**src/rtl/divider_8b_4b.sv**
```systemverilog
// Sequential restoring divider: 2N-bit dividend by N-bit divisor, one quotient
// bit per clock, start/busy/done handshake. Divide-by-zero completes at once.
module divider_8b_4b #(
  parameter int unsigned N = 4
) (
  input  logic           clk,
  input  logic           rst_n,
  input  logic           start,
  input  logic [2*N-1:0] x,
  input  logic [N-1:0]   y,
  output logic           busy,
  output logic           done,
  output logic [2*N-1:0] q,
  output logic [N-1:0]   r,
  output logic           dbz
);

  localparam int unsigned CntW = $clog2(2 * N + 1);
  localparam logic [CntW-1:0] CntInit = CntW'(2 * N);
  localparam logic [CntW-1:0] CntLast = CntW'(1);

  typedef enum logic [0:0] {StIdle, StRun} state_e;

  state_e         state_q, state_d;
  // Dividend bits leave at the MSB while quotient bits enter at the LSB.
  logic [2*N-1:0] shift_q, shift_d;
  logic [N-1:0]   divisor_q, divisor_d;
  logic [N:0]     rem_q, rem_d;
  logic [CntW-1:0] count_q, count_d;
  logic           done_q, done_d;
  logic           dbz_q, dbz_d;
  logic [2*N-1:0] q_q, q_d;
  logic [N-1:0]   r_q, r_d;

  logic [N+1:0]   rem_wide;
  logic [N+1:0]   diff;

  // Next-state logic: accept, step the restoring loop, and publish results.
  always_comb begin
    state_d   = state_q;
    shift_d   = shift_q;
    divisor_d = divisor_q;
    rem_d     = rem_q;
    count_d   = count_q;
    done_d    = 1'b0;
    dbz_d     = dbz_q;
    q_d       = q_q;
    r_d       = r_q;

    rem_wide = {rem_q, shift_q[2*N-1]};
    // Extra sign bit makes the trial subtraction overflow-free.
    diff     = rem_wide - {2'b00, divisor_q};

    unique case (state_q)
      StIdle: begin
        if (start) begin
          if (y != '0) begin
            shift_d   = x;
            divisor_d = y;
            rem_d     = '0;
            count_d   = CntInit;
            state_d   = StRun;
          end else begin
            q_d    = '1;
            r_d    = '0;
            dbz_d  = 1'b1;
            done_d = 1'b1;
          end
        end
      end
      StRun: begin
        if (!diff[N+1]) begin
          rem_d   = diff[N:0];
          shift_d = {shift_q[2*N-2:0], 1'b1};
        end else begin
          rem_d   = rem_wide[N:0];
          shift_d = {shift_q[2*N-2:0], 1'b0};
        end
        count_d = count_q - 1'b1;
        if (count_q == CntLast) begin
          state_d = StIdle;
          q_d     = shift_d;
          r_d     = rem_d[N-1:0];
          dbz_d   = 1'b0;
          done_d  = 1'b1;
        end
      end
      default: state_d = StIdle;
    endcase
  end

  // State and datapath registers; reset aborts any division in flight.
  always_ff @(posedge clk or negedge rst_n) begin
    if (!rst_n) begin
      state_q   <= StIdle;
      shift_q   <= '0;
      divisor_q <= '0;
      rem_q     <= '0;
      count_q   <= '0;
      done_q    <= 1'b0;
      dbz_q     <= 1'b0;
      q_q       <= '0;
      r_q       <= '0;
    end else begin
      state_q   <= state_d;
      shift_q   <= shift_d;
      divisor_q <= divisor_d;
      rem_q     <= rem_d;
      count_q   <= count_d;
      done_q    <= done_d;
      dbz_q     <= dbz_d;
      q_q       <= q_d;
      r_q       <= r_d;
    end
  end

  assign busy = (state_q == StRun);
  assign done = done_q;
  assign dbz  = dbz_q;
  assign q    = q_q;
  assign r    = r_q;

endmodule

```
**config.mk**
```make
export PLATFORM = asap7
export DESIGN_NAME = divider_8b_4b
export DESIGN_NICKNAME = d
export VERILOG_FILES = /design/src/rtl/divider_8b_4b.sv
export SDC_FILE = /design/constraint.sdc
export NUM_CORES = 1
export LEC_CHECK = 0
export BUFFER_PORTS_ARGS = -buffer_cell BUFx2_ASAP7_75t_R
export CAP_MARGIN = 15
export CORE_MARGIN = 3
export CORE_UTILIZATION = 40
export CORNER = TC
export CTS_CLUSTER_SIZE = 16
export DETAILED_ROUTE_END_ITERATION = 8
export HOLD_SLACK_MARGIN = 8.0
export PLACE_DENSITY = 0.7
export SLEW_MARGIN = 20
export SYNTH_ARGS = -nofsm -noshare
export SYNTH_HDL_FRONTEND = slang
export SYNTH_SLANG_ARGS = --single-unit
```
**constraint.sdc**
```tcl
# times in ps, capacitances in fF
create_clock -name clk -period 340 [get_ports clk]
set_input_delay 0 -clock clk [delete_from_list [all_inputs] [get_ports clk]]
set_output_delay 0 -clock clk [all_outputs]
set_load 0.5 [all_outputs]
```
Word level (Yosys, flattened, before mapping)
Index checks and enable logic that the tools add are counted.
{"block": "op_classes", "addsub": 2, "n_eq_ne": 5, "mux": 31, "bitwise": 1, "reduce_logical": 4}
{"op": "2-to-1 mux 8 bit", "n": 5}
{"op": "case mux 8 bit (2 select lines)", "n": 2}
{"op": "2-to-1 mux 4 bit", "n": 5}
{"op": "case mux 4 bit (2 select lines)", "n": 2}
{"op": "2-to-1 mux 5 bit", "n": 3}
{"op": "2-to-1 mux 1 bit", "n": 10}
{"op": "case mux 5 bit (2 select lines)", "n": 1}
{"op": "!= test 2 bit, second input constant", "n": 3}
{"op": "case mux 1 bit (2 select lines)", "n": 3}
{"op": "AND reduction 3 bit", "n": 2}
{"op": "subtractor 6 x 4 -> 6 bit", "n": 1}
{"op": "== test 4 x 1 -> 1 bit, second input constant", "n": 1}
{"op": "nonzero test 4 bit", "n": 1}
{"op": "subtractor 4 x 1 -> 4 bit, second input constant", "n": 1}
{"op": "!= test 2 x 1 -> 1 bit, second input constant", "n": 1}
{"op": "AND reduction 2 bit", "n": 1}
{"op": "inverter 1 bit", "n": 1}
{"block": "totals", "register_bits": 36, "in_bits": 15, "out_inout_bits": 15, "wordCells": 52}

Logic depth before layout (Yosys ltp)
Gate-level depths: netlist of run 1.
{"block": "logic_depth", "ltp_word": 4, "ltp_mapped": 9, "mapped_depth_nobuf": 9}

Least setup slack after synthesis of run 1
Ideal clock, no wire load.
{"block": "synth_path", "path_kind": "register to register", "start": "register divisor_q[0]", "end": "register rem_q[1]", "setup_time_ps": 20.8, "t_arrival_ps": 305.1, "required_time_ps": 319.2, "path_slack_ps": 14.1, "path_stages_with_launch": 10, "n_path_buf": 1, "period_less_slack_ps": 325.9, "path_cell_list": "DFFASRHQNx1 > INVx1 > AND2x2 > FAx1 > NOR2x1 > AO221x1 > BUFx6f > NAND3x1 > AND3x1 > AO221x2"}
{"block": "synth_via", "elab_chain_len": 3}
{"item": "start: declaration", "line": "27", "source": "logic [N-1:0] divisor_q, divisor_d;"}
{"item": "start signal: assignment", "line": "107", "source": "divisor_q <= divisor_d;"}
{"item": "subtractor 6 x 4 -> 6 bit", "line": "52", "source": "diff = rem_wide - {2'b00, divisor_q};"}
{"item": "2-to-1 mux 5 bit", "line": "72", "source": "if (!diff[N+1]) begin"}
{"item": "case mux 5 bit (2 select lines)", "line": "54", "source": "unique case (state_q)"}
{"item": "end signal: assignment", "line": "108", "source": "rem_q <= rem_d;"}
{"item": "end: declaration", "line": "28", "source": "logic [N:0] rem_q, rem_d;"}
No other way between the ends.
A chain may end at the register's enable or synchronous reset.

Final worst setup path of run 1
{"block": "layout_path", "start": "register divisor_q[0]", "end": "register r_q[3], in the netlist r[3]"}
{"block": "layout_via", "elab_chain_len": 4}
{"item": "subtractor 6 x 4 -> 6 bit", "line": "52"}
{"item": "2-to-1 mux 5 bit", "line": "72"}
{"item": "2-to-1 mux 4 bit", "line": "80", "source": "if (count_q == CntLast) begin"}
{"item": "case mux 4 bit (2 select lines)", "line": "54"}
{"item": "end signal: assignment", "line": "113", "source": "r_q <= r_d;"}
{"item": "end: declaration", "line": "33", "source": "logic [N-1:0] r_q, r_d;"}
No other way between the ends. The select of a mux whose other input is x is not followed.

==> results of run 1 <==
-- state kept, by name, indices dropped and copies added, names as in the netlist --
name,flops
rem_q,5
done,1
shift_q,8
busy,1
count_q,4
r,4
dbz,1
q,8
divisor_q,4
-- cells by family after synthesis --
kind of cell | after synthesis
AOI/OAI and AO/OA | 50
buffers and inverters | 37
other | 1
xor gates and xnor gates | 2
DFF | 36
and+or+nand+nor | 50
adders and majority gates | 3
-- cell usage in the layout, fill, tap and decap left out, types with 5 or more instances in the layout --
cell type,instances
AO32x1,5
OA211x2,8
BUFx2,69
BUFx3,7
AND3x1,5
TIEHIx1,36
AOI21x1,9
AOI22x1,7
AND2x2,6
NAND2x1,12
NOR2x1,10
INVx1,26
DFFASRHQNx1,36
AO21x1,7
-- report_power, final --
group / internal [W] / leakage [nW] / switching, W
logic: 0.000211 / 16.1 / 0.000196
clock network: 0.0000414 / 1.08 / 0.0000434
registers: 0.000215 / 6.48 / 0.0000557
-- metrics by stage --
step / setup TNS (ps) / setup WS, ps / instances / area, um2 / hold WS (ps)
2_1_floorplan: 0 / 14.1 / 214 / 29.1 / -21.2
3_3_place_gp: 0 / 15.3 / 300 / 32.8 / 26.6
3_5_place_dp: 0 / 10.3 / 300 / 32.8 / 26.9
4_1_cts: 0 / 0.442 / 343 / 36.2 / 11.0
5_1_grt: -9.89 / -9.89 / 343 / 36.2 / 11.6
6_report: 0 / 4.65 / 343 / 36.2 / 14.4
-- final cells by class --
class | instances | area share [%]
sequential | 36 | 37.7
inverter | 29 | 3.66
clock buffer | 7 | 2.13
timing repair buffer | 71 | 14.6
tap | 58 | 4.67
multi-input combinational | 105 | 32.7
tie | 36 | 4.35
clock inverter | 1 | 0.282
-- what timing repair did --
item / CTS / global route
endpoints found under the hold margin: 50 / 0
endpoints found under the setup margin: 0 / 4
setup buffers: 0 / 0
resized for setup: 0 / 1
hold buffers: 35 / 0
-- tightest hold or removal path, stage by stage --
cell,delay [ps]
BUFx2,13
BUFx2,15
BUFx2,17
OR4x1,26
OAI22x1,14
-- layer usage --
layer	GRT usage (%)	up-vias	part of all wire [%]
M7	0	-	0
M6	0	0	0
M5	1.77	0	7.9
M4	1.51	23	8.6
M3	6.54	95	48
M2	6.85	1090	35
M1	-	779	-
-- final timing paths --
check	end	slack, ps
hold reg to reg	rem_q[4]	55
setup reg to reg	r[3]	5
max in group asynchronous	r[3]	289
hold / removal	dbz	14
setup / recovery	r[3]	5
min in group asynchronous	q[5]	16
==> metrics.md, run 1 <==
| Metric | Value |
|---|---|
| Final RePlAce weighted congestion | roughly 0.54 |
| M4 wire length | 48 um |
| Worst-case reg-to-reg path depth | 10 |
| Total power | between 0.0007 and 0.0008 W |
| Register area | 13.6 um2 |
| Synthesized area | roughly 28 um2 |
| Simple-Gate Fraction of Synth Area | 17.8% |
| Vias per cell | 5.79 |
| Io pins | 30 |
| Period utilization | 98.6% |
| Least-Margin Pin Slew | about 150 ps |
| Clock transition at path regs | 35 ps |
| Synth Warn # | 1 |
| Hold Vio Cnt, Final | 0 |
| Post-Synthesis Cells | 179 |
| Async set-reset flop share out of synthesis | 100% |
| Count leader, synth | DFFASRHQNx1 |
| FILL cells | 352 |
| Area of the multi-input gates | 11.8 um2 |
| Pwr dens | around 21000 nW/um2 |
| IO buf count | 29 |
| FMAX | 2.98 GHz |
| Hold path depth | 5 |
| Die Span Y | 14.3 um |
| Prevailing post-synth register cell | DFFASRHQNx1 |
| DRT antenna net count | 0 |
| DR WL M3 | approximately 270 um |
| HPWL Detailed | about 420 um |
| Share of cells above drive strength 1 | about two fifths |
| # rows | 29 |
| # H-tree levels | 2 |
| Peak supply drop | 4.55 mV |
| Final Critical Period | 335 ps |
| Vias in the first global route | 1965 |
| Initial drt markers | 42 |
| Post-Route WL | 560 um |
| Aggregate global-route resource usage | under 10% |
| Starting density of the core | 42.7% |
| Max cap viols | 0 |
| Status | completed |
| Core Util, Final | 56.0% |
| Dominant cell type by area after synthesis | DFFASRHQNx1 |
| Drt pass-1 iters | 4 |
| Netlist cell types | 39 |
| Layout net count | between 300 and 400 |
| Crit-path cells | INVx1 -> AND2x2 -> FAx1 -> BUFx3 -> FAx1 -> XNOR2x2 -> XNOR2x2 -> AND3x1 -> OA21x2 -> OR3x2 |
| Core box area | 64.7 um2 |
| Clk buf depth | 2 |
| Critical path depth in cells | 10 |
| CTS tree | built |
| Main combinational cell family by area after synthesis | compound AO/OA/AOI/OAI gates |
| CP max-delay cell | DFFASRHQNx1 |
| First-pass GRT wire length | 919 um |
| Die area | between 200 and 250 um2 |
| WL/cell | 1.63 um |
| GRT overflow | 0 |
| Critical Path Max Stage Delay | about 67 ps |
| Slew margin rel. | 52.7% |
| Die width | 14.3 um |
| Final Slew Violations | 0 |
| Area share of the largest cell type after synthesis | 49.4% |
| Hold WC Path Type | input port to flip-flop |
| Top delay family on crit path | XOR/XNOR gates |
| Top post-synthesis cells by area | DFFASRHQNx1, INVx1, AOI21x1, NAND2x1, AOI22x1 |
| Critical Path Start | divisor_q[0] |
| Worst path bufs/invs | 2 |
| Worst hold start | y[2] |
| Residual DRC | 0 |
| CP Max Fanout | 3 |
| Via count | 1987 |
| Sequential fraction of the synthesis area | approximately 49% |
| XOR/XNOR Fraction of Synth Area | 1.16% |
| Synth top cells by count | DFFASRHQNx1, INVx1, NAND2x1, NOR2x1, AOI21x1 |
| Reg2reg start | divisor_q[0] |
| Largest net degree at the start of global routing | 37 |
| Area grow syn2layout | 31.2% |
| Final setup vio count | 0 |
| CP Launch Type | flip-flop |
| Crit Path Category | flip-flop to flip-flop |
| CP Capture Type | flip-flop |
| Yosys reg bits | 36 |
| Leakage | 23.7 nW |
| Clock Root Buffer | BUFx2 |
| Worst-Skew Late Latency | around 53 ps |
| Number of clock sinks | 36 |
| Syn_area_per_cell | 0.154 um2 |
| RSZ-0062 raised after global routing | true |
| WL M2 | 197 um |
| Num CTS Buffers | 5 |
| WP data arrival | 372 ps |
| Req. time, crit path | 376 ps |
| Adder-cell share of the synthesized area | 1.95% |
| Compound-Gate Fraction of Synth Area | 21.9% |
| Setup Skew | approximately 5.4 ps |
| ANT cells | 0 |
Note: power is estimated with default switching activity, not from simulation.
==> run 2, diff against run 1 <==
--- a/config.mk
+++ b/config.mk
@@ -14,6 +14,7 @@
 export DETAILED_ROUTE_END_ITERATION = 8
 export HOLD_SLACK_MARGIN = 8.0
 export PLACE_DENSITY = 0.7
+export SETUP_SLACK_MARGIN = 40.0
 export SLEW_MARGIN = 20
 export SYNTH_ARGS = -nofsm -noshare
 export SYNTH_HDL_FRONTEND = slang
==> run 2 against run 1 <==
Setup slack gained 5.7 ps. Total power shrank 1.0%. Hold slack lost 1.3 ps. Via count grew 0.30%. Clock-buffer cell count is the same. Utilization grew 0.068 points. Register-to-register slack gained 6 ps. First-iteration DRC count grew 12%. Non-clock buffer count grew 2. Global-route usage grew 0.089 points. Largest cell class unchanged. Largest power group unchanged.
==> metrics.md, run 2 (synthesized netlist as in run 1, its figures left out) <==
| Metric | Value |
|---|---|
| Final RePlAce weighted congestion | 0.523 |
| RSZ-0062 raised after global routing | true |
| Starting density of the core | a little over two fifths |
| Io pins | 30 |
| Drt pass-1 iters | 4 |
| Post-Route WL | 580 um |
| CP Capture Type | flip-flop |
| First-pass GRT wire length | 937 um |
| Least-Margin Pin Slew | 155 ps |
| Clock transition at path regs | between 30 and 40 ps |
| Hold WC Path Type | input port to flip-flop |
| Slew margin rel. | 51.7% |
| Setup Skew | 6.09 ps |
| DRT antenna net count | 0 |
| Vias in the first global route | 1969 |
| Crit-path cells | INVx1 -> AND2x2 -> FAx1 -> FAx1 -> XNOR2x2 -> XNOR2x2 -> AND3x1 -> OA21x2 -> OR3x2 |
| Reg2reg end | r[3] |
| Die area | 205 um2 |
| Largest net degree at the start of global routing | 37 |
| CP Launch Type | flip-flop |
| Layout net count | 303 |
| Period utilization | 97.0% |
| Core Util, Final | 56.1% |
| Reg2reg start | divisor_q[0] |
| ANT cells | 0 |
| Max cap viols | 0 |
| Clock Root Buffer | BUFx2 |
| Register-to-register setup slack | around 10 ps |
| CTS tree | built |
| Hold path depth | 5 |
| CP Max Fanout | 3 |
| Fin Hold WS | ~13 ps |
| Via count | 1993 |
| TNS Setup | 0 ps |
| Final Critical Period | 330 ps |
| Most common cell after layout, fill and taps aside | BUFx2 |
| Num CTS Buffers | 5 |
| FILL cells | 347 |
| Placed cell count | 299 |
| Die Span Y | 14.3 um |
| IO buf count | 29 |
| Layout Cells excl Fill | between 300 and 400 |
| Residual DRC | 0 |
| Worst-Skew Late Latency | roughly 53 ps |
| Most frequent cells in the layout | BUFx2, DFFASRHQNx1, TIEHIx1 |
| Critical Path Max Stage Delay | approximately 66 ps |
| Req. time, crit path | 374 ps |
| Worst hold start | y[3] |
| GRT overflow | 0 |
| Core box area | between 60 and 70 um2 |
| Crit Path Category | flip-flop to flip-flop |
| # rows | 29 |
| HPWL Detailed | 425 um |
| Hold EP | divisor_q[3] |
| Die width | 14.3 um |
| Vias per cell | 5.78 |
| Number of clock sinks | 36 |
| WP data arrival | 364 ps |
| Leakage | 23.6 nW |
| WL/cell | 1.68 um |
| Clk buf depth | 2 |
| Total power | between 0.0007 and 0.0008 W |
| FMAX | between 3 and 4 GHz |
| Final setup vio count | 0 |
| Area grow syn2layout | 31.4% |
| Share of cells above drive strength 1 | approximately two fifths |
| # H-tree levels | 2 |
| CP max-delay cell | DFFASRHQNx1 |
| Status | completed |
| Final Slew Violations | 0 |
| Peak supply drop | 4.92 mV |
| Initial drt markers | between 40 and 50 |
| Pwr dens | just over 20000 nW/um2 |
| Worst-case reg-to-reg path depth | 9 |
| Hold Vio Cnt, Final | 0 |
| Aggregate global-route resource usage | between 3 and 4% |
## run 2: cell types whose count changed in the layout (fill, tap and decap cells not counted), sizes merged
| cell | change |
|---|---|
| BUF | +2 |
## run 2: stage by stage
step           instance area, um2  worst slack, ps
6_report                     36.3             10.4
5_1_grt                      36.3            -2.75
4_1_cts                      36.1             9.57
3_5_place_dp                 32.8             4.08
3_3_place_gp                 32.8             10.4
2_1_floorplan                29.3             14.9
## run 2: repair_timing
action | 4_1_cts | 5_1_grt
pin swaps | 6 | 9
setup endpoints to repair | 10 | 11
gates cloned | 0 | 0
resized for setup | 1 | 0
endpoints found under the hold margin | 50 | 0
setup buffers | 1 | 2
hold buffers | 35 | 0
## run 2: power by group
part / internal (W) / switching (W)
sequential: 0.000215 / 0.0000552
combinational: 0.000215 / 0.000205
clock: 0.0000226 / 0.0000418
total: 0.000453 / 0.000302
## run 2: how the worst max path moves through the flow
stage | startpoint | end | cells past startpoint
6_report | divisor_q[0] | r[3] | 9
3_5_place_dp | divisor_q[0] | rem_q[3] | 8
3_3_place_gp | divisor_q[0] | rem_q[1] | 8
5_1_grt | divisor_q[0] | r[3] | 9
4_1_cts | divisor_q[0] | r[3] | 9
2_1_floorplan | divisor_q[0] | rem_q[1] | 9
## run 2: per-layer routing
metal,global-route usage (%),routed length (um),up-vias
M3,6.97,292,101
M6,0,0,0
M2,6.69,198,1083
M5,2.12,43,0
M4,1.31,45,26
M1,-,-,783
M7,0,0,-
## run 2: cell type report
cell class                      instances  area [um2]  area share [%]
Clock buffer                            7       0.510            1.41
Timing Repair Buffer                   73        5.45            15.0
Multi-Input combinational cell        105        12.0            33.0
Tie cell                               36        1.57            4.34
Clock inverter                          1       0.102           0.281
Tap cell                               58        1.69            4.66
Inverter                               29        1.33            3.66
Sequential cell                        36        13.6            37.6
## run 2: worst max-delay path: cells and delay by family, from the launching register on
kind | cells | cell delay, ps
fa+ha+maj | 2 | 73
simple gates | 3 | 63
xor+xnor | 2 | 72
buf+inv | 1 | 15
flops | 1 | 66
compound gates | 1 | 22
